$ cat src/rtl/bin2bcd_seg_seq_pkg.sv
// Shared constants for the sequential BCD converter and its seven-segment decoders.
// Latency: n/a (constants, types and constant functions only).
// Backpressure: n/a.
// Contents: active-low segment codes for 0-9, SEG_BLANK, FSM state encoding,
//           pow10() for the overflow limit, acc_digits() for accumulator headroom.
package bin2bcd_seg_seq_pkg;

    // Active-low segments, bit order {dp,g,f,e,d,c,b,a}; dp always off.
    localparam logic [7:0] SEG_0     = 8'hC0;
    localparam logic [7:0] SEG_1     = 8'hF9;
    localparam logic [7:0] SEG_2     = 8'hA4;
    localparam logic [7:0] SEG_3     = 8'hB0;
    localparam logic [7:0] SEG_4     = 8'h99;
    localparam logic [7:0] SEG_5     = 8'h92;
    localparam logic [7:0] SEG_6     = 8'h82;
    localparam logic [7:0] SEG_7     = 8'hF8;
    localparam logic [7:0] SEG_8     = 8'h80;
    localparam logic [7:0] SEG_9     = 8'h90;
    localparam logic [7:0] SEG_BLANK = 8'hFF;

    typedef enum logic [1:0] {
        ST_IDLE  = 2'd0,
        ST_SHIFT = 2'd1,
        ST_LOAD  = 2'd2
    } state_t;

    function automatic logic [63:0] pow10(input int n);
        logic [63:0] r;
        r = 64'd1;
        for (int i = 0; i < n; i++) begin
            r = r * 64'd10;
        end
        return r;
    endfunction

    // Every decimal digit covers at least 3 binary bits (8 < 10), so
    // ceil(BIN_W/3) digits always hold the full conversion.
    function automatic int acc_digits(input int bin_w, input int digits);
        int need;
        need = (bin_w + 2) / 3;
        return (need > digits) ? need : digits;
    endfunction

endpackage

$ cat src/rtl/bin2bcd_seg_seq_if.sv
// Request/result bundle between a value source and the BCD display converter.
// Latency: n/a (wiring only).
// Backpressure: none; start is simply ignored while busy is high.
// Signals: start/bin_in (request), busy/done/ovf/bcd_out/hex_out (status and results).
interface bin2bcd_seg_seq_if #(
    parameter int BIN_W  = 10,
    parameter int DIGITS = 3
);
    logic                  start;
    logic [BIN_W-1:0]      bin_in;
    logic                  busy;
    logic                  done;
    logic                  ovf;
    logic [4*DIGITS-1:0]   bcd_out;
    logic [8*DIGITS-1:0]   hex_out;

    modport master (
        output start, bin_in,
        input  busy, done, ovf, bcd_out, hex_out
    );

    modport slave (
        input  start, bin_in,
        output busy, done, ovf, bcd_out, hex_out
    );
endinterface

$ cat src/rtl/bin2bcd_seg_seq_seg7_decode.sv
// One BCD digit to active-low seven-segment pattern, with forced blank.
// Latency: combinational.
// Backpressure: none.
// Ports: digit (4-bit BCD), blank (show nothing), seg ({dp,g,f,e,d,c,b,a}, active low).
module seg7_decode
    import bin2bcd_seg_seq_pkg::*;
(
    input  logic [3:0] digit,
    input  logic       blank,
    output logic [7:0] seg
);
    always_comb begin
        seg = SEG_BLANK;
        if (!blank) begin
            case (digit)
                4'd0:    seg = SEG_0;
                4'd1:    seg = SEG_1;
                4'd2:    seg = SEG_2;
                4'd3:    seg = SEG_3;
                4'd4:    seg = SEG_4;
                4'd5:    seg = SEG_5;
                4'd6:    seg = SEG_6;
                4'd7:    seg = SEG_7;
                4'd8:    seg = SEG_8;
                4'd9:    seg = SEG_9;
                default: seg = SEG_BLANK;
            endcase
        end
    end
endmodule

$ cat src/rtl/bin2bcd_seg_seq.sv
// Iterative double-dabble binary-to-BCD converter with registered seven-segment outputs.
// Latency: done pulses BIN_W+1 clocks after the accepted start edge; BIN_W+2 cycles per conversion.
// Backpressure: start is sampled only in IDLE; requests while busy are dropped, never queued.
// Ports: clock, reset_n (async active-low), bus (slave: start/bin_in in; busy/done/ovf/bcd_out/hex_out out).
// Build option: define BCD_BLANK_EN for leading-zero blanking of displays above digit 0.
module bin2bcd_seg_seq
    import bin2bcd_seg_seq_pkg::*;
#(
    parameter int BIN_W  = 10,
    parameter int DIGITS = 3
) (
    input  logic              clock,
    input  logic              reset_n,
    bin2bcd_seg_seq_if.slave  bus
);
    localparam int          ACC_D = acc_digits(BIN_W, DIGITS);
    localparam int          ACC_W = 4 * ACC_D;
    localparam int          OUT_W = 4 * DIGITS;
    localparam int          HEX_W = 8 * DIGITS;
    localparam int          CNT_W = $clog2(BIN_W + 1);
    localparam logic [63:0] LIMIT = pow10(DIGITS) - 64'd1;

    state_t             state_q, state_d;
    logic [BIN_W-1:0]   sr_q;
    logic [ACC_W-1:0]   acc_q, acc_adj;
    logic [CNT_W-1:0]   cnt_q;
    logic               ovfp_q;
    logic [OUT_W-1:0]   bcd_q, bcd_ld;
    logic [HEX_W-1:0]   hex_q, hex_ld;
    logic               ovf_q, done_q;
    logic [DIGITS-1:0]  blank;

    always_comb begin
        state_d = state_q;
        case (state_q)
            ST_IDLE:  if (bus.start) state_d = ST_SHIFT;
            ST_SHIFT: if (cnt_q == CNT_W'(1)) state_d = ST_LOAD;
            ST_LOAD:  state_d = ST_IDLE;
            default:  state_d = ST_IDLE;
        endcase
    end

    always_ff @(posedge clock or negedge reset_n) begin
        if (!reset_n) state_q <= ST_IDLE;
        else          state_q <= state_d;
    end

    // Add-3 correction on every digit before it is doubled by the shift.
    always_comb begin
        acc_adj = acc_q;
        for (int d = 0; d < ACC_D; d++) begin
            if (acc_q[4*d +: 4] >= 4'd5) acc_adj[4*d +: 4] = acc_q[4*d +: 4] + 4'd3;
        end
    end

    assign bcd_ld = ovfp_q ? {DIGITS{4'h9}} : acc_q[OUT_W-1:0];

`ifdef BCD_BLANK_EN
    // Blank a display when it and every display above it hold zero; never on overflow.
    logic zero_hi;
    always_comb begin
        blank   = '0;
        zero_hi = !ovfp_q;
        for (int i = DIGITS - 1; i >= 1; i--) begin
            zero_hi  = zero_hi && (bcd_ld[4*i +: 4] == 4'd0);
            blank[i] = zero_hi;
        end
    end
`else
    assign blank = '0;
`endif

    for (genvar g = 0; g < DIGITS; g++) begin : g_seg
        seg7_decode u_seg (
            .digit (bcd_ld[4*g +: 4]),
            .blank (blank[g]),
            .seg   (hex_ld[8*g +: 8])
        );
    end

    always_ff @(posedge clock or negedge reset_n) begin
        if (!reset_n) begin
            sr_q   <= '0;
            acc_q  <= '0;
            cnt_q  <= '0;
            ovfp_q <= 1'b0;
            bcd_q  <= '0;
            hex_q  <= {DIGITS{SEG_0}};
            ovf_q  <= 1'b0;
            done_q <= 1'b0;
        end else begin
            done_q <= 1'b0;
            case (state_q)
                ST_IDLE: begin
                    if (bus.start) begin
                        sr_q   <= bus.bin_in;
                        acc_q  <= '0;
                        cnt_q  <= CNT_W'(BIN_W);
                        ovfp_q <= (64'(bus.bin_in) > LIMIT);
                    end
                end
                ST_SHIFT: begin
                    // {acc,sr} shifts left as one register; the top bit of acc falls off.
                    acc_q <= (acc_adj << 1) | ACC_W'(sr_q[BIN_W-1]);
                    sr_q  <= sr_q << 1;
                    cnt_q <= cnt_q - CNT_W'(1);
                end
                ST_LOAD: begin
                    bcd_q  <= bcd_ld;
                    hex_q  <= hex_ld;
                    ovf_q  <= ovfp_q;
                    done_q <= 1'b1;
                end
                default: ;
            endcase
        end
    end

    assign bus.busy    = (state_q != ST_IDLE);
    assign bus.done    = done_q;
    assign bus.ovf     = ovf_q;
    assign bus.bcd_out = bcd_q;
    assign bus.hex_out = hex_q;

endmodule

$ cat src/flat_wrapper.sv
// flat-port wrapper written by rule: the top's interface ports become plain ports
module bin2bcd_seg_seq_flat import bin2bcd_seg_seq_pkg::*;
#(
    parameter int BIN_W  = 10,
    parameter int DIGITS = 3
)
  (clock, reset_n, bus_start, bus_bin_in, bus_busy, bus_done, bus_ovf, bus_bcd_out, bus_hex_out);
  bin2bcd_seg_seq_if #(.BIN_W(BIN_W), .DIGITS(DIGITS)) bus_i ();
  input  logic clock;
  input  logic reset_n;
  input wire logic [$bits(bus_i.start)-1:0] bus_start;
  input wire logic [$bits(bus_i.bin_in)-1:0] bus_bin_in;
  output wire logic [$bits(bus_i.busy)-1:0] bus_busy;
  output wire logic [$bits(bus_i.done)-1:0] bus_done;
  output wire logic [$bits(bus_i.ovf)-1:0] bus_ovf;
  output wire logic [$bits(bus_i.bcd_out)-1:0] bus_bcd_out;
  output wire logic [$bits(bus_i.hex_out)-1:0] bus_hex_out;
  assign bus_i.start = bus_start;
  assign bus_i.bin_in = bus_bin_in;
  assign bus_busy = bus_i.busy;
  assign bus_done = bus_i.done;
  assign bus_ovf = bus_i.ovf;
  assign bus_bcd_out = bus_i.bcd_out;
  assign bus_hex_out = bus_i.hex_out;
  bin2bcd_seg_seq #(.BIN_W(BIN_W), .DIGITS(DIGITS)) u_core (.clock(clock), .reset_n(reset_n), .bus(bus_i));
endmodule
$ cat config.mk
export PLATFORM = asap7
export DESIGN_NAME = bin2bcd_seg_seq_flat
export DESIGN_NICKNAME = d
export VERILOG_FILES = /design/src/rtl/bin2bcd_seg_seq_pkg.sv /design/src/rtl/bin2bcd_seg_seq_if.sv /design/src/rtl/bin2bcd_seg_seq_seg7_decode.sv /design/src/rtl/bin2bcd_seg_seq.sv /design/src/flat_wrapper.sv
export SDC_FILE = /design/constraint.sdc
export NUM_CORES = 1
export LEC_CHECK = 0
export BUFFER_PORTS_ARGS = -buffer_cell BUFx2_ASAP7_75t_R
export CAP_MARGIN = 20
export CORE_MARGIN = 1
export CORE_UTILIZATION = 63
export CORNER = TC
export DETAILED_ROUTE_END_ITERATION = 10
export PLACE_DENSITY = 0.89
export REMOVE_ABC_BUFFERS = 1
export SLEW_MARGIN = 5
export SYNTH_ARGS = -nofsm -noshare
export SYNTH_HDL_FRONTEND = slang
export SYNTH_SLANG_ARGS = --single-unit
$ cat constraint.sdc
# times in ps, capacitances in fF
create_clock -name clock -period 530 [get_ports clock]
set_input_delay 26.5 -clock clock [delete_from_list [all_inputs] [get_ports clock]]
set_output_delay 26.5 -clock clock [all_outputs]
set_load 2 [all_outputs]
$ cat asap7_excerpts/config.mk
# Some lines of asap7/config.mk
# A value set with ?= is a default, which the design's own settings replace.
export DONT_USE_CELLS          = *x1p*_ASAP7* *xp*_ASAP7*
export DONT_USE_CELLS          += SDF* ICG*
export IO_PLACER_H             ?= M4
export IO_PLACER_V             ?= M5
export MIN_ROUTING_LAYER       ?= M2
export MIN_CLK_ROUTING_LAYER   ?= M4
export MAX_ROUTING_LAYER       ?= M7
$ cat asap7_excerpts/tech.lef
# Some lines of asap7/lef/asap7_tech_1x_201209.lef
LAYER M1
  TYPE ROUTING ;
  DIRECTION VERTICAL ;
  PITCH 0.036 ;
  WIDTH 0.018 ;
END M1
LAYER M2
  TYPE ROUTING ;
  DIRECTION HORIZONTAL ;
  WIDTH 0.018 ;
  PITCH 0.045 0.036 ;
END M2
LAYER M3
  TYPE ROUTING ;
  DIRECTION VERTICAL ;
  PITCH 0.036 ;
  WIDTH 0.018 ;
END M3
LAYER M4
  TYPE ROUTING ;
  DIRECTION HORIZONTAL ;
  PITCH 0.048 ;
  WIDTH 0.024 ;
END M4
LAYER M5
  TYPE ROUTING ;
  DIRECTION VERTICAL ;
  PITCH 0.048 ;
  WIDTH 0.024 ;
END M5
LAYER M6
  TYPE ROUTING ;
  DIRECTION HORIZONTAL ;
  PITCH 0.064 ;
  WIDTH 0.032 ;
END M6
LAYER M7
  TYPE ROUTING ;
  DIRECTION VERTICAL ;
  PITCH 0.064 ;
  WIDTH 0.032 ;
  TYPE ROUTING ;
  DIRECTION VERTICAL ;
END M7
# Some lines of asap7/lef/asap7sc7p5t_28_R_1x_220121a.lef
SITE asap7sc7p5t
  CLASS CORE ;
  SIZE 0.054 BY 0.270 ;
END asap7sc7p5t
$ cat asap7_excerpts/setRC.tcl
# Some lines of asap7/setRC.tcl
# kohm/um and fF/um, for estimates until the routed wires are extracted.
set_layer_rc -layer M2 -resistance 4.62311E-02 -capacitance 1.84542E-01
set_layer_rc -layer M3 -resistance 3.63251E-02 -capacitance 1.53955E-01
set_layer_rc -layer M4 -resistance 2.03083E-02 -capacitance 1.89434E-01
set_layer_rc -layer M5 -resistance 1.93005E-02 -capacitance 1.71593E-01
set_layer_rc -layer M6 -resistance 1.18619E-02 -capacitance 1.76146E-01
set_layer_rc -layer M7 -resistance 1.25311E-02 -capacitance 1.47030E-01
set_wire_rc -signal -resistance 3.23151E-02 -capacitance 1.73323E-01
set_wire_rc -clock -resistance 5.13971E-02 -capacitance 1.44549E-01
$ cat asap7_excerpts/cells.lib
/* An excerpt, not the whole library; the values are those that the flow read. Cells: for some kinds
   of gate, the type with the most total area after synthesis of run 1. It also covers part of the
   worst setup path after synthesis of run 1. Delay tables are given for some arcs of that path, cut
   to the rows and columns near its slews and loads. Of an arc's conditions, only those that set its
   delay on the path are kept. The other tables are samples, cut to their first index points. Units
   and nominal conditions, the same in each file, are given once. Other cells, attributes and tables
   are omitted. */
/* asap7/lib/NLDM/asap7sc7p5t_AO_RVT_TT_nldm_211120.lib.gz */
library (asap7sc7p5t_AO_RVT_TT_nldm_211120) {
  delay_model : table_lookup;
  capacitive_load_unit (1,ff);
  leakage_power_unit : "1pW";
  time_unit : "1ps";
  voltage_unit : "1V";
  nom_temperature : 25;
  nom_voltage : 0.7;
  operating_conditions (PVT_0P7V_25C) {
    process : 1;
    temperature : 25;
    voltage : 0.7;
  }
  lu_table_template (delay_template_7x7_x1) {
    variable_1 : input_net_transition;
    variable_2 : total_output_net_capacitance;
  }
  cell (AO21x1_ASAP7_75t_R) {
    area : 0.08748;
    leakage_power () {
      value : 121.333;
    }
    pin (Y) {
      direction : output;
      function : "(A1 * A2) + (B)";
    }
    pin (A1) {
      direction : input;
      capacitance : 0.556025;
    }
    pin (A2) {
      direction : input;
      capacitance : 0.57002;
    }
    pin (B) {
      direction : input;
      capacitance : 0.570737;
    }
  }
  cell (AOI21x1_ASAP7_75t_R) {
    area : 0.11664;
    pin (Y) {
      direction : output;
      function : "(!A1 * !B) + (!A2 * !B)";
      timing () {
        related_pin : "B";
        timing_sense : negative_unate;
        timing_type : combinational;
        when : "(A1 * !A2)";
        cell_rise (delay_template_7x7_x1) {
          index_1 ("10, 20");
          index_2 ("0.36, 0.72, 1.44");
          values ( \
            "10.3047, 11.7541, 14.7002", \
            "13.0771, 14.8806, 17.9231" \
          );
        }
      }
    }
    pin (A1) {
      direction : input;
      capacitance : 1.11252;
    }
    pin (A2) {
      direction : input;
      capacitance : 0.963289;
    }
    pin (B) {
      direction : input;
      capacitance : 1.13437;
    }
  }
}
/* asap7/lib/NLDM/asap7sc7p5t_INVBUF_RVT_TT_nldm_220122.lib.gz */
library (asap7sc7p5t_INVBUF_RVT_TT_nldm_211120) {
  lu_table_template (delay_template_7x7_x1) {
    variable_1 : input_net_transition;
    variable_2 : total_output_net_capacitance;
  }
  power_lut_template (power_template_7x7_x1) {
    variable_1 : input_transition_time;
    variable_2 : total_output_net_capacitance;
  }
  cell (BUFx6f_ASAP7_75t_R) {
    area : 0.1458;
    pin (Y) {
      direction : output;
      function : "A";
      timing () {
        related_pin : "A";
        timing_sense : positive_unate;
        timing_type : combinational;
        cell_fall (delay_template_7x7_x1) {
          index_1 ("5, 10, 20");
          index_2 ("5.76, 11.52");
          values ( \
            "18.1043, 21.8641", \
            "19.9362, 23.7036", \
            "23.4789, 27.2467" \
          );
        }
      }
    }
    pin (A) {
      direction : input;
      capacitance : 1.20287;
    }
  }
  cell (INVx1_ASAP7_75t_R) {
    area : 0.04374;
    leakage_power () {
      value : 51.1588;
    }
    pin (Y) {
      direction : output;
      function : "!A";
      internal_power () {
        related_pin : "A";
        rise_power (power_template_7x7_x1) {
          index_1 ("5, 10, 20");
          index_2 ("0.72, 1.44");
          values ( \
            "0.121576, 0.124757", \
            "0.116237, 0.119238", \
            "0.114365, 0.116262" \
          );
        }
      }
    }
    pin (A) {
      direction : input;
      capacitance : 0.619928;
    }
  }
  cell (INVx2_ASAP7_75t_R) {
    area : 0.05832;
    pin (Y) {
      direction : output;
      function : "!A";
      timing () {
        related_pin : "A";
        timing_sense : negative_unate;
        timing_type : combinational;
        cell_fall (delay_template_7x7_x1) {
          index_1 ("40, 80");
          index_2 ("2.88, 5.76, 11.52");
          values ( \
            "17.2747, 24.2315, 34.7631", \
            "22.9061, 32.6405, 46.77" \
          );
        }
      }
    }
    pin (A) {
      direction : input;
      capacitance : 1.19281;
    }
  }
}
/* asap7/lib/NLDM/asap7sc7p5t_OA_RVT_TT_nldm_211120.lib.gz */
library (asap7sc7p5t_OA_RVT_TT_nldm_211120) {
  lu_table_template (delay_template_7x7_x1) {
    variable_1 : input_net_transition;
    variable_2 : total_output_net_capacitance;
  }
  cell (OA211x2_ASAP7_75t_R) {
    area : 0.11664;
    pin (Y) {
      direction : output;
      function : "(A1 * B * C) + (A2 * B * C)";
      timing () {
        related_pin : "C";
        timing_sense : positive_unate;
        timing_type : combinational;
        when : "(A1 * A2 * B)";
        cell_fall (delay_template_7x7_x1) {
          index_1 ("10, 20, 40");
          index_2 ("1.44, 2.88");
          values ( \
            "38.6479, 42.7264", \
            "42.104, 46.1781", \
            "49.774, 53.8421" \
          );
        }
      }
    }
    pin (A1) {
      direction : input;
      capacitance : 0.488092;
    }
    pin (A2) {
      direction : input;
      capacitance : 0.516908;
    }
    pin (B) {
      direction : input;
      capacitance : 0.393812;
    }
    pin (C) {
      direction : input;
      capacitance : 0.404454;
    }
  }
  cell (OA21x2_ASAP7_75t_R) {
    area : 0.10206;
    pin (Y) {
      direction : output;
      function : "(A1 * B) + (A2 * B)";
      timing () {
        related_pin : "A1";
        timing_sense : positive_unate;
        timing_type : combinational;
        cell_fall (delay_template_7x7_x1) {
          index_1 ("20, 40");
          index_2 ("1.44, 2.88");
          values ( \
            "27.6404, 31.1131", \
            "32.2388, 35.7356" \
          );
        }
      }
    }
    pin (A1) {
      direction : input;
      capacitance : 0.554684;
    }
    pin (A2) {
      direction : input;
      capacitance : 0.584891;
    }
    pin (B) {
      direction : input;
      capacitance : 0.572654;
    }
  }
}
/* asap7/lib/NLDM/asap7sc7p5t_SEQ_RVT_TT_nldm_220123.lib */
library (asap7sc7p5t_SEQ_RVT_TT_nldm_220123) {
  lu_table_template (delay_template_7x7) {
    variable_1 : input_net_transition;
    variable_2 : total_output_net_capacitance;
  }
  power_lut_template (passive_power_template_7x1) {
    variable_1 : input_transition_time;
  }
  cell (DFFASRHQNx1_ASAP7_75t_R) {
    area : 0.37908;
    leakage_power () {
      value : 288.555;
    }
    pin (QN) {
      direction : output;
      function : "IQN";
      timing () {
        related_pin : "CLK";
        timing_sense : non_unate;
        timing_type : rising_edge;
        cell_rise (delay_template_7x7) {
          index_1 ("5, 10, 20");
          index_2 ("2.88, 5.76, 11.52");
          values ( \
            "65.0016, 79.1087, 103.387", \
            "66.7304, 80.8384, 105.117", \
            "70.0939, 84.197, 108.496" \
          );
        }
      }
    }
    pin (CLK) {
      direction : input;
      capacitance : 0.462899;
      internal_power () {
        when : "(!D * !RESETN * !SETN * !QN)";
        rise_power (passive_power_template_7x1) {
          index_1 ("5, 10");
          values ( \
            "0.267014, 0.264108" \
          );
        }
      }
    }
    pin (D) {
      direction : input;
      capacitance : 0.561679;
    }
    pin (RESETN) {
      direction : input;
      capacitance : 0.73979;
    }
    pin (SETN) {
      direction : input;
      capacitance : 1.07945;
    }
    ff (IQN,IQNN) {
      clear : "!SETN";
      clocked_on : "CLK";
      next_state : "!D";
      preset : "!RESETN";
    }
  }
}
/* asap7/lib/NLDM/asap7sc7p5t_SIMPLE_RVT_TT_nldm_211120.lib.gz */
library (asap7sc7p5t_SIMPLE_RVT_TT_nldm_211120) {
  cell (OR3x1_ASAP7_75t_R) {
    area : 0.08748;
    leakage_power () {
      value : 98.7865;
    }
    pin (Y) {
      direction : output;
      function : "(A) + (B) + (C)";
    }
    pin (A) {
      direction : input;
      capacitance : 0.591509;
    }
    pin (B) {
      direction : input;
      capacitance : 0.553062;
    }
    pin (C) {
      direction : input;
      capacitance : 0.553348;
    }
  }
}
Use of the excerpt's cells after synthesis of run 1
Cells by type: DFFASRHQNx1 (count 64, area of all instances 24.261 µm²); INVx1 (count 63, area of all instances 2.756 µm²); AO21x1 (count 27, area of all instances 2.362 µm²); OR3x1 (count 26, area of all instances 2.274 µm²); AOI21x1 (count 18, area of all instances 2.100 µm²); OA211x2 (count 16, area of all instances 1.866 µm²); OA21x2 (count 10, area of all instances 1.021 µm²); BUFx6f (count 3, area of all instances 0.437 µm²); INVx2 (count 3, area of all instances 0.175 µm²); types not in the excerpt (23) (count 135, area of all instances 13.909 µm²); all cells (count 365, area of all instances 51.161 µm²).

Worst setup path after synthesis of run 1, arc by arc
Ideal clock, no wire load.

Path type: register -> register. Launch clock arrival: 0.0 ps.

Arc by arc: DFFASRHQNx1 (pins CLK->QN, edge in and out rise->rise, input slew 0.0 ps, output load 4.24 fF, arc delay 69.9 ps); INVx2 (pins A->Y, edge in and out rise->fall, input slew 50.6 ps, output load 5.28 fF, arc delay 25.2 ps); OA21x2 (pins A1->Y, edge in and out fall->fall, input slew 28.5 ps, output load 2.79 fF, arc delay 32.9 ps); BUFx6f (pins A->Y, edge in and out fall->fall, input slew 16.1 ps, output load 7.43 fF, arc delay 23.2 ps); OA211x2 (pins C->Y, edge in and out fall->fall, input slew 13.2 ps, output load 1.13 fF, arc delay 38.9 ps); AOI21x1 (pins B->Y, edge in and out fall->rise, input slew 14.5 ps, output load 0.56 fF, arc delay 12.5 ps).

Arrival time: 202.5 ps. Required time: 505.8 ps. Slack: 303.3 ps.

==> metrics.log, run 1 <==
[metrics] Final Hold Fails: 0
[metrics] clock sinks: 64
[metrics] remaining global-route overflow: 0
[metrics] Worst Path Arrival: between 400 and 500 ps
[metrics] dpl hpwl: 621 um
[metrics] clock-pin transition on the worst setup and hold timing paths: between 30 and 40 ps
[metrics] routed wire length: between 800 and 900 um
[metrics] RSZ-0062 raised after global routing: false
[metrics] RD Place Congestion: approximately 0.55
[metrics] Die Footprint: roughly 120 um^2
[metrics] fraction of synthesized cell area taken by the top area cell type: about 47%
[metrics] initial core utilization: between 60% and 70%
[metrics] number of synthesized register bits: 64
[metrics] number of placement rows: 33
[metrics] HP Class: in -> async
[metrics] Boundary Pins: between 50 and 60
[metrics] M3 layer wire length in the routed design: between 400 and 500 um
[metrics] number of buffers created by CTS: 9
[metrics] status: complete, no violations
[metrics] LEAKAGE: roughly 0.039 uW
[metrics] top achievable clock speed: about 2800 MHz
[metrics] worst hold slack after final layout: between 8 and 9 ps
[metrics] Worst Skew: roughly 6.9 ps
[metrics] Synth-to-Final Area Change: 16.3%
[metrics] GRT Resource Usage Total: 9.39%
[metrics] overall die width: 11.0 um
[metrics] kind of critical path: reg -> reg
[metrics] Cell Chain, Critical Path: INVx2 -> NAND2x2 -> BUFx3 -> NOR2x1 -> AOI22x1
[metrics] Critical Path Source Type: register
[metrics] Vias: 3719
[metrics] highest ir drop seen on vdd: 3.18 mV
[metrics] Clock Latency Late Sink: roughly 65 ps
[metrics] Gates resized, CTS repair: 0
[metrics] number of max-slew violations in the final report: 0
[metrics] routed wl M4: roughly 110 um
[metrics] Layout fillers: roughly 420
[metrics] flip-flop cell with the highest count after synthesis: DFFASRHQNx1
[metrics] max-cap violation count: 0
[metrics] antenna diode count: 0
[metrics] post-synthesis instance total: 365
[metrics] die outline height: 11.0 um
[metrics] sequential-to-total area share from yosys stat: between 40% and 50%
[metrics] normalized max-slew margin: between 30% and 40%
[metrics] post-synthesis instance area: just over 50 um^2
[metrics] most common library cells after synthesis: 64 x DFFASRHQNx1, 63 x INVx1, 27 x AO21x1, 26 x OR3x1, 21 x BUFx2
[metrics] top-count cell post-synth: DFFASRHQNx1
[metrics] CTS root buffer: BUFx2
[metrics] TNS Setup: 0 ps
[metrics] core area: roughly 80 um^2
[metrics] post-detailed-route wirelength per cell: around 1.6 um
[metrics] slowest library cell on the worst path: DFFASRHQNx1
[metrics] fin crit period: 358 ps
[metrics] clock tree from TritonCTS: built
[metrics] Final setup violation count: 0
[metrics] vias in the first global route: between 3000 and 4000
[metrics] IO Port Bufs: 48
[metrics] fraction of layout cells with a size suffix above 1: between 20% and 30%
[metrics] post-synthesis cell type with the largest combined area: DFFASRHQNx1
[metrics] maximum fanout count along the critical path: 30
[metrics] number of buffers on the longest clock path: 2
[metrics] vias per cell: a little under 7
[metrics] length of the first detailed-routing pass in iterations: 4
[metrics] pin count of the biggest net entering global routing: between 40 and 50
[metrics] count of yosys warnings during synthesis: 4
[metrics] number of H-tree levels: 3
[metrics] number of nets still failing antenna checks after routing: 0
[metrics] largest stage delay on the critical path: 125 ps
[metrics] transition at the pin with the smallest max-transition slack: slightly above 200 ps
[metrics] wire length of the first global-routing pass: approximately 1500 um
[metrics] Crit. End Element: register
[metrics] post-route fraction of the period consumed by the critical path: 67.5%
[metrics] fraction of synthesis flops using an asynchronous set or reset pin: 100%
[metrics] top area cells in the synthesized netlist: DFFASRHQNx1 47%, INVx1 5.4%, AO21x1 4.6%
[metrics] wire length on M2: 293 um
[metrics] data required time at the worst endpoint: 575 ps
[metrics] count of different cell masters after synthesis: 32
[metrics] detailed-route DRC error count: 0
[metrics] hold buffers post-CTS: 12
[metrics] postcts setup bufs: 0
[metrics] final net count: 487
[metrics] power per unit of standard cell area: between 10000 and 15000 nW/um^2
[metrics] DRC violation total after the first TritonRoute iteration: 147
[metrics] average cell area after synthesis: between 0.1 and 0.15 um^2
[power breakdown]
part / total (uW) / switching, uW / internal (uW) / leakage, uW
sequential: 297 / 80.7 / 216 / 0.0103
combinational: 359 / 167 / 192 / 0.0266
clock: 93.2 / 52.7 / 40.5 / 0.00173
[layer usage]
metal  vias to the layer above  part of all wire, %  global-route usage [%]
M1                        1381                    -                       -
M7                           -                    0                       0
M4                          48                   12                    2.48
M6                           0                    0                       0
M2                        1998                   33                    20.0
M3                         292                   51                    19.8
M5                           0                  4.0                    3.54
[cell usage in the layout (no fill, tap or decap), types with 2 or more instances in the layout]
cell type / instances
BUFx2: 70
TIEHIx1: 67
DFFASRHQNx1: 64
INVx1: 63
AO21x1: 27
OR3x1: 26
AOI21x1: 18
OA211x2: 16
AND3x1: 16
AND4x1: 15
NAND2x1: 14
AOI22x1: 11
OA21x2: 10
AND2x2: 9
AO32x1: 7
OAI21x1: 6
OR2x2: 4
XNOR2x2: 4
NOR2x1: 4
INVx2: 3
OAI22x1: 3
XOR2x2: 3
OA22x2: 3
INVx3: 3
MAJx2: 2
BUFx8: 2
BUFx3: 2
[critical path, delay by kind of cell, from the launching register on]
kind | cells | cell delay [ps]
flops | 1 | 125
compound gates | 1 | 22
buf+inv | 2 | 111
simple gates | 2 | 73
[kinds of logic after synthesis]
logic type / count (synthesis) / share of synthesized area [%]
compound gates: 103 / 22.7
xor+xnor: 7 / 2.19
fa+ha+maj: 2 / 0.513
buf+inv: 97 / 10.8
flops: 64 / 47.4
other cells: 1 / 0.0855
simple gates: 91 / 16.2
[cell type report]
cell class,count,area [um^2],area share [%]
Sequential cell,64,24.3,40.8
Multi-Input combinational cell,203,21.3,35.8
Inverter,66,2.93,4.93
Timing Repair Buffer,63,4.62,7.77
Clock inverter,4,0.306,0.515
Tap cell,66,1.92,3.23
Clock buffer,12,1.21,2.03
Tie cell,67,2.93,4.93
[path summary, 6_finish.rpt]
| kind | startpoint | endpoint | slack [ps] | cells past startpoint |
|---|---|---|---|---|
| min in group clock | bus_bin_in[0] | u_core.sr_q[0] | 10 | 4 |
| max in group asynchronous | reset_n | u_core.ovfp_q | 403 | 3 |
| hold / removal | reset_n | u_core.bus.hex_out[3] | 8 | 2 |
| setup / recovery | u_core.state_q[1] | u_core.bus.hex_out[5] | 172 | 5 |
| setup reg to reg | u_core.state_q[1] | u_core.bus.hex_out[5] | 172 | 5 |
| hold reg to reg | u_core.sr_q[9] | u_core.acc_q[0] | 54 | 1 |
[metrics by stage]
step / total power, uW / setup slack [ps] / instances / util [%] / cell area, um^2
final: 749 / 172 / 545 / 74.5 / 59.5
after CTS: 749 / 175 / 544 / 74.4 / 59.4
after detailed placement: 659 / 177 / 516 / 71.4 / 57.0
after global routing: 776 / 157 / 545 / 74.5 / 59.5
after floorplan: 581 / 127 / 400 / - / 51.4
after global placement: 650 / 185 / 516 / 71.4 / 57.0
[state kept, by name (all words and copies together), names as in the netlist]
name and flops:
u_core.bus.hex_out 21, u_core.bus.ovf 1, u_core.bus.done 1, u_core.state_q 2, u_core.acc_q 12, u_core.ovfp_q 1
u_core.bus.bcd_out 12, u_core.cnt_q 4, u_core.sr_q 10
Power figures use the tool's default switching activity.
==> run 2: changes to the inputs <==
- ABC_AREA: not set -> 1
- CORE_UTILIZATION: 63 -> 59
- PLACE_DENSITY: 0.89 -> 0.84
- clock period: 530 -> 330 ps (I/O delays scaled with it)
==> run 2 against run 1 <==
Against the previous run: sequential share of layout area fell by 3.6 points; cell count grew 9.9%; sequential cell count unchanged; global-route usage fell by 0.56 points; clock skew decreased by 0.72 ps; die area rose by 14%; critical path depth unchanged; non-clock buffer count grew 8; sequential power rose by 56%; count of clock-buffer cells in the layout is 2 higher; clock power increased by 90%; hold slack worse by 2.4 ps.
==> metrics.log, run 2 <==
[metrics] dpl hpwl: 681 um (was 621 um)
[metrics] flip-flop cell with the highest count after synthesis: DFFASRHQNx1 (unchanged)
[metrics] Critical Path Source Type: register (unchanged)
[metrics] post-synthesis instance total: 400 (was 365)
[metrics] clock tree from TritonCTS: built (unchanged)
[metrics] Die Footprint: 138 um^2 (was 121 um^2)
[metrics] footprint of the multi-input gates: 25.7 um^2 (was 21.3 um^2)
[metrics] number of placement rows: 35 (was 33)
[metrics] pin count of the biggest net entering global routing: 33 (was 44)
[metrics] fraction of synthesis flops using an asynchronous set or reset pin: 100% (unchanged)
[metrics] slowest library cell on the worst path: DFFASRHQNx1 (unchanged)
[metrics] initial core utilization: 61.1% (was 64.1%)
[metrics] sequential standard cell area: 24.3 um^2 (unchanged)
[metrics] transition at the pin with the smallest max-transition slack: 162 ps (was 204 ps)
[metrics] power per unit of standard cell area: 21000 nW/um^2 (was 12600 nW/um^2)
[metrics] top achievable clock speed: 3820 MHz (was 2800 MHz)
[metrics] top area cells in the synthesized netlist: DFFASRHQNx1 43%, NOR2x1 6.9%, OAI21x1 6.2% (was DFFASRHQNx1 47%, INVx1 5.4%, AO21x1 4.6%)
[metrics] number of max-slew violations in the final report: 0 (unchanged)
[metrics] fraction of synthesized cell area taken by the top area cell type: 43.2% (was 47.4%)
[metrics] count of different cell masters after synthesis: 35 (was 32)
[metrics] antenna diode count: 0 (unchanged)
[metrics] normalized max-slew margin: 49.5% (was 36.1%)
[metrics] Boundary Pins: 52 (unchanged)
[metrics] number of buffers created by CTS: 9 (unchanged)
[metrics] largest stage delay on the critical path: 87 ps (was 125 ps)
[metrics] flip-flop count of the largest register after layout: 21 (unchanged)
[metrics] most frequent cells in the layout: 75 x BUFx2, 67 x TIEHIx1, 64 x DFFASRHQNx1, 56 x INVx1, 44 x NOR2x1 (was 70 x BUFx2, 67 x TIEHIx1, 64 x DFFASRHQNx1, 63 x INVx1, 27 x AO21x1)
[metrics] length of the first detailed-routing pass in iterations: 3 (was 4)
[metrics] IO Port Bufs: 48 (unchanged)
[metrics] post-synthesis cell type with the largest combined area: DFFASRHQNx1 (unchanged)
[metrics] maximum fanout count along the critical path: 29 (was 30)
[metrics] Final Hold Fails: 0 (unchanged)
[metrics] hold buffers post-CTS: 18 (was 12)
[metrics] routed wl M4: 91 um (was 108 um)
[metrics] HP Class: in -> reg (was in -> async)
[metrics] Worst Skew: 6.20 ps (was 6.93 ps)
[metrics] clock-pin transition on the worst setup and hold timing paths: 34 ps (was 36 ps)
[metrics] max-cap violation count: 0 (unchanged)
[metrics] Vias: 3681 (was 3719)
[metrics] post-synthesis instance area: 56.1 um^2 (was 51.2 um^2)
[metrics] sequential-to-total area share from yosys stat: 43.2% (was 47.4%)
[metrics] remaining global-route overflow: 0 (unchanged)
[metrics] number of synthesized register bits: 64 (unchanged)
[metrics] top-count cell post-synth: DFFASRHQNx1 (unchanged)
[metrics] Gates resized, CTS repair: 0 (unchanged)
[metrics] status: complete, no violations (unchanged)
[metrics] most common library cell in the layout ignoring fill and taps: BUFx2 (unchanged)
[metrics] overall die width: 11.8 um (was 11.0 um)
[metrics] LEAKAGE: 0.0430 uW (was 0.0387 uW)
[metrics] utilization after layout: 71.0% (was 74.5%)
[metrics] fin crit period: 262 ps (was 358 ps)
[metrics] die outline height: 11.8 um (was 11.0 um)
[metrics] average cell area after synthesis: 0.140 um^2 (about the same)
[metrics] routed wire length: 940 um (was 899 um)
[metrics] wire length of the first global-routing pass: 1590 um (was 1520 um)
[metrics] number of buffers on the longest clock path: 2 (unchanged)
[metrics] data required time at the worst endpoint: 378 ps (was 575 ps)
[metrics] final net count: 537 (was 487)
[metrics] wire length on M2: 338 um (was 293 um)
[metrics] Cell Chain, Critical Path: INVx3 -> NAND2x2 -> NAND2x1 -> OAI21x1 -> AO21x2 (was INVx2 -> NAND2x2 -> BUFx3 -> NOR2x1 -> AOI22x1)
[metrics] count of yosys warnings during synthesis: 4 (unchanged)
[metrics] GRT Resource Usage Total: 8.83% (was 9.39%)
[metrics] worst hold slack after final layout: 5.80 ps (was 8.22 ps)
[metrics] M3 layer wire length in the routed design: 475 um (was 461 um)
[metrics] Clock Latency Late Sink: 64 ps (was 65 ps)
[metrics] kind of critical path: reg -> reg (unchanged)
[metrics] most common library cells after synthesis: 64 x DFFASRHQNx1, 56 x INVx1, 44 x NOR2x1, 38 x NAND2x1, 30 x OAI21x1 (was 64 x DFFASRHQNx1, 63 x INVx1, 27 x AO21x1, 26 x OR3x1, 21 x BUFx2)
[metrics] Synth-to-Final Area Change: 16.3% (about the same)
[metrics] detailed-route DRC error count: 0 (unchanged)
[metrics] Worst Path Arrival: 310 ps (was 402 ps)
[metrics] vias per cell: 6.15 (was 6.82)
[metrics] fraction of layout cells with a size suffix above 1: 28.9% (was 28.4%)
[metrics] number of nets still failing antenna checks after routing: 0 (unchanged)
[metrics] CTS root buffer: BUFx2 (unchanged)
[metrics] TNS Setup: 0 ps (unchanged)
[metrics] clock sinks: 64 (unchanged)
[metrics] Layout fillers: 500 (was 417)
[metrics] vias in the first global route: 3573 (was 3484)
[metrics] RSZ-0062 raised after global routing: false (unchanged)
[metrics] DRC violation total after the first TritonRoute iteration: 67 (was 147)
[metrics] highest ir drop seen on vdd: 5.98 mV (was 3.18 mV)
[metrics] post-detailed-route wirelength per cell: 1.57 um (was 1.65 um)
[metrics] Crit. End Element: register (unchanged)
[metrics] number of H-tree levels: 3 (unchanged)
[metrics] Final setup violation count: 0 (unchanged)
[metrics] RD Place Congestion: 0.546 (was 0.552)
[metrics] core area: 91.9 um^2 (was 79.9 um^2)
[metrics] post-route fraction of the period consumed by the critical path: 79.4% (was 67.5%)
[metrics] postcts setup bufs: 0 (unchanged)
## run 2: cell types whose count changed in the layout (fill, tap and decap cells not counted), sizes merged, moves of 10 or more
cell / before / now
NOR2: 4 / 46
OAI21: 6 / 30
AND4: 15 / 0
NAND2: 15 / 46
OR3: 26 / 2
OA211: 16 / 1
BUF: 75 / 85
## run 2: area by class of cell
type                            count  area share, %
Tap cell                           70           3.13
Timing Repair Buffer               71           8.13
Inverter                           66           4.85
Tie cell                           67           4.49
Multi-Input combinational cell    245           39.4
Clock inverter                      2          0.246
Sequential cell                    64           37.2
Clock buffer                       14           2.57
## run 2: logic make-up (layout without fill, tap and decap cells)
logic type	Yosys count	in the layout	share of synthesized area (%)
XOR/XNOR	7	7	2.00
flip-flops	64	64	43.2
AND/OR/NAND/NOR	132	132	22.7
buffers and inverters	90	153	10.8
AO/OA/AOI/OAI	106	106	21.2
other	1	67	0.0780
## run 2: routing by layer
layer  part of all wire (%)  vias to the layer above  global-route usage (%)
M1                        -                     1439                       -
M2                       36                     2027                    19.5
M3                       51                      176                    18.0
M4                      9.7                       39                    2.81
M5                      3.6                        0                    3.03
M6                        0                        0                       0
M7                        0                        -                       0
## run 2: final timing paths
path	end	cells after the start	from	slack [ps]
max in group asynchronous	u_core.bus.bcd_out[5]	5	reset_n	248
min	u_core.sr_q[2]	5	bus_bin_in[2]	6
min reg2reg	u_core.bus.hex_out[18]	1	u_core.bus.hex_out[18]	58
max	u_core.sr_q[6]	5	u_core.state_q[0]	68
min in group asynchronous	u_core.sr_q[7]	5	reset_n	15
max reg2reg	u_core.sr_q[6]	5	u_core.state_q[0]	68
## run 2: power breakdown
part / internal (uW) / total [uW] / switching [uW]
Sequential: 357 / 464 / 107
Clock: 92.9 / 177 / 84.5
Combinational: 316 / 730 / 413
## run 2: per-stage QoR
stage               setup WS (ps)  power [uW]  cell area, um^2  instances
global route                 60.5        1420             65.3        599
global placement             79.6        1180             62.1        565
floorplan                    33.0        1060             56.1        442
CTS                          70.5        1380             65.3        599
finish                       68.0        1370             65.3        599
detailed placement           74.9        1200             62.1        565
## run 2: critical path, delay by kind of cell, from the launching register on
kind | cells | cell delay [ps]
DFF | 1 | 87
and+or+nand+nor | 2 | 95
AOI/OAI and AO/OA | 2 | 36
buffers and inverters | 1 | 19
==> run 3: changes to the inputs <==
- CORE_UTILIZATION: 59 -> 53
- PLACE_DENSITY: 0.84 -> 0.8
- clock period: 330 -> 230 ps (I/O delays scaled with it)
==> run 3 against run 2 <==
Against the previous run: critical path depth is the same; non-clock buffer count grew 35; cell area grew 5.2%; hold slack gained 0.77 ps; worst setup slack lost 62 ps; via count grew 2.6%; fmax grew 17%; wire length grew 2.6%; clock skew grew 0.37 ps; first-iteration DRC count grew 19%; highest routed layer unchanged; clock power grew 29%.
==> metrics.log, run 3 (synthesized netlist as in run 2, its figures left out) <==
[metrics] status: complete, no violations (unchanged)
[metrics] most frequent cells in the layout: 81 x BUFx2, 67 x TIEHIx1, 64 x DFFASRHQNx1, 56 x INVx1, 44 x NOR2x1 (was 75 x BUFx2, 67 x TIEHIx1, 64 x DFFASRHQNx1, 56 x INVx1, 44 x NOR2x1)
[metrics] number of H-tree levels: 3 (unchanged)
[metrics] routed wl M4: 86 um (was 91 um)
[metrics] Final setup violation count: 0 (unchanged)
[metrics] R2R depth: 5 (unchanged)
[metrics] antenna diode count: 0 (unchanged)
[metrics] start point of the critical path: u_core.state_q[1] (was u_core.state_q[0])
[metrics] Power Internal: 1160 uW (was 766 uW)
[metrics] wire length on M2: 351 um (was 338 um)
[metrics] max-cap violation count: 0 (unchanged)
[metrics] transition at the pin with the smallest max-transition slack: 92.9 ps (was 162 ps)
[metrics] total power consumption of the routed design: 2040 uW (was 1370 uW)
[metrics] largest stage delay on the critical path: 74 ps (was 87 ps)
[metrics] core area: 102 um^2 (was 91.9 um^2)
[metrics] pin count of the biggest net entering global routing: 31 (was 33)
[metrics] number of buffers on the longest clock path: 2 (unchanged)
[metrics] switching share of power: 43.2% (was 44.1%)
[metrics] remaining global-route overflow: 0 (unchanged)
[metrics] share of power burned in registers: 31.4% (was 33.8%)
[metrics] number of placement rows: 37 (was 35)
[metrics] vias in the first global route: 3711 (was 3573)
[metrics] RD Place Congestion: 0.550 (was 0.546)
[metrics] capture point of the worst reg-to-reg path: u_core.sr_q[6] (unchanged)
[metrics] CTS root buffer: BUFx2 (unchanged)
[metrics] depth of the critical timing path with buffers and inverters included: 5 (unchanged)
[metrics] post-detailed-route wirelength per cell: 1.51 um (was 1.57 um)
[metrics] placed insts: 593 (was 565)
[metrics] maximum fanout count along the critical path: 12 (was 29)
[metrics] Worst R2R Start: u_core.state_q[1] (was u_core.state_q[0])
[metrics] Psw: 880 uW (was 605 uW)
[metrics] final net count: 572 (was 537)
[metrics] TNS Setup: 0 ps (unchanged)
[metrics] fraction of layout cells with a size suffix above 1: 33.7% (was 28.9%)
[metrics] DRC violation total after the first TritonRoute iteration: 80 (was 67)
[metrics] clock sinks: 64 (unchanged)
[metrics] number of buffers created by CTS: 9 (unchanged)
[metrics] die outline height: 12.3 um (was 11.8 um)
[metrics] Crit. End Element: register (unchanged)
[metrics] Critical Path Source Type: register (unchanged)
[metrics] Bufs and invs on worst path: 2 (was 1)
[metrics] number of max-slew violations in the final report: 0 (unchanged)
[metrics] top achievable clock speed: 4460 MHz (was 3820 MHz)
[metrics] LEAKAGE: 0.0484 uW (was 0.0430 uW)
[metrics] routed wire length: 964 um (was 940 um)
[metrics] number of nets still failing antenna checks after routing: 0 (unchanged)
[metrics] Final Hold Fails: 0 (unchanged)
[metrics] DP Worst Slack: 8.75 ps (was 74.9 ps)
[metrics] clock share of power: 11.2% (was 12.9%)
[metrics] normalized max-slew margin: 71.0% (was 49.5%)
[metrics] M3 layer wire length in the routed design: 490 um (was 475 um)
[metrics] cell family with the largest share of critical-path delay: flip-flops (was simple AND/OR/NAND/NOR gates)
[metrics] Top cell by count, worst path: BUFx3
[metrics] Synth-to-Final Area Change: 22.3% (was 16.3%)
[metrics] min setup slack post-route: 5.72 ps (was 68.0 ps)
[metrics] clock tree from TritonCTS: built (unchanged)
[metrics] kind of critical path: reg -> reg (unchanged)
[metrics] highest ir drop seen on vdd: 9.46 mV (was 5.98 mV)
[metrics] Boundary Pins: 52 (unchanged)
[metrics] Worst Path Arrival: 270 ps (was 310 ps)
[metrics] slowest library cell on the worst path: DFFASRHQNx1 (unchanged)
[metrics] detailed-route DRC error count: 0 (unchanged)
[metrics] Final Non-Filler Cells: 638 (was 599)
[metrics] post-route fraction of the period consumed by the critical path: 97.5% (was 79.4%)
[metrics] data required time at the worst endpoint: 275 ps (was 378 ps)
[metrics] Cell Chain, Critical Path: BUFx3 -> OA21x2 -> BUFx3 -> NOR2x1 -> AO21x2 (was INVx3 -> NAND2x2 -> NAND2x1 -> OAI21x1 -> AO21x2)
[metrics] wire length of the first global-routing pass: 1680 um (was 1590 um)
[metrics] length of the first detailed-routing pass in iterations: 3 (unchanged)
[metrics] Die Footprint: 151 um^2 (was 138 um^2)
[metrics] R2R setup slack: 6 ps (was 68 ps)
[metrics] power per unit of standard cell area: 29700 nW/um^2 (was 21000 nW/um^2)
[metrics] most common library cell in the layout ignoring fill and taps: BUFx2 (unchanged)
[metrics] Critical Path Sink: u_core.sr_q[6] (unchanged)
[metrics] initial core utilization: 54.7% (was 61.1%)
[metrics] Layout fillers: 598 (was 500)
[metrics] clock-pin transition on the worst setup and hold timing paths: 33 ps (was 34 ps)
[metrics] dpl hpwl: 732 um (was 681 um)
[metrics] overall die width: 12.3 um (was 11.8 um)
[metrics] HP Class: in -> async (was in -> reg)
[metrics] flip-flop count of the largest register after layout: 21 (unchanged)
[metrics] worst hold slack after final layout: 6.57 ps (was 5.80 ps)
[metrics] combinational group share of total power: 57.4% (was 53.2%)
[metrics] fin crit period: 224 ps (was 262 ps)
[metrics] GRT Resource Usage Total: 8.46% (was 8.83%)
[metrics] Clock Latency Late Sink: 64 ps (about the same)
[metrics] IO Port Bufs: 48 (unchanged)
[metrics] Worst Skew: 6.58 ps (was 6.20 ps)
[metrics] Vias: 3776 (was 3681)
[metrics] vias per cell: 5.92 (was 6.15)
run 3: cell count changes in the layout (fill, tap and decap cells not counted):
cell	change
BUFx10	-2
BUFx2	+6
BUFx3	+26
BUFx6f	+4
BUFx8	+2
INVx4	-1
NAND2x1	-2
NAND2x2	+2
run 3: layout make-up:
class	instances	area, um^2	area share [%]
clock inverter	1	0.0729	0.106
tie	67	2.93	4.27
inverter	66	3.16	4.61
tap	74	2.16	3.14
sequential	64	24.3	35.3
timing repair buffer	106	8.66	12.6
clock buffer	15	1.56	2.27
multi-input combinational	245	25.8	37.6
run 3: how the worst min path moves through the flow:
stage / startpoint / slack [ps] / endpoint
global route: bus_bin_in[6] / 0.7 / u_core.sr_q[6]
detailed placement: reset_n / 25 / u_core.bus.done
floorplan: reset_n / -15 / u_core.bus.hex_out[14]
global placement: reset_n / 24 / u_core.bus.done
CTS: bus_bin_in[2] / 2 / u_core.sr_q[2]
finish: reset_n / 7 / u_core.bus.bcd_out[9]
run 3: worst min-delay path, delay by kind of cell:
family	cells	cell delay, ps
buffers and inverters	5	91
run 3: through the flow:
step	cell area (um^2)	utilization, %
after floorplan	56.1	-
after global placement	64.6	63.0
after detailed placement	64.6	63.0
after CTS	67.9	66.2
after global routing	68.6	67.0
final	68.6	67.0
run 3: repair_timing:
| action | 4_1_cts | 5_1_grt |
|---|---|---|
| endpoints found under the hold margin | 45 | 2 |
| cloned | 0 | 0 |
| resized for setup | 0 | 4 |
| hold buffers | 21 | 2 |
| setup buffers | 1 | 5 |
| endpoints found under the setup margin | 1 | 8 |
run 3: metal layers:
metal / part of all wire [%] / vias to the layer above / GRT usage [%]
M6: 0 / 0 / 0
M1: - / 1508 / -
M5: 3.6 / 0 / 3.33
M4: 8.9 / 37 / 2.42
M7: 0 / - / 0
M2: 36 / 2054 / 18.9
M3: 51 / 177 / 17.0
run 3: power groups by stage:
stage / sequential (uW) / combinational [uW] / clock, uW
after detailed placement: 652 / 1150 / 0
after global routing: 650 / 1230 / 243
final: 639 / 1170 / 228
after global placement: 648 / 1130 / 0
after floorplan: 657 / 868 / 0
after CTS: 641 / 1160 / 230
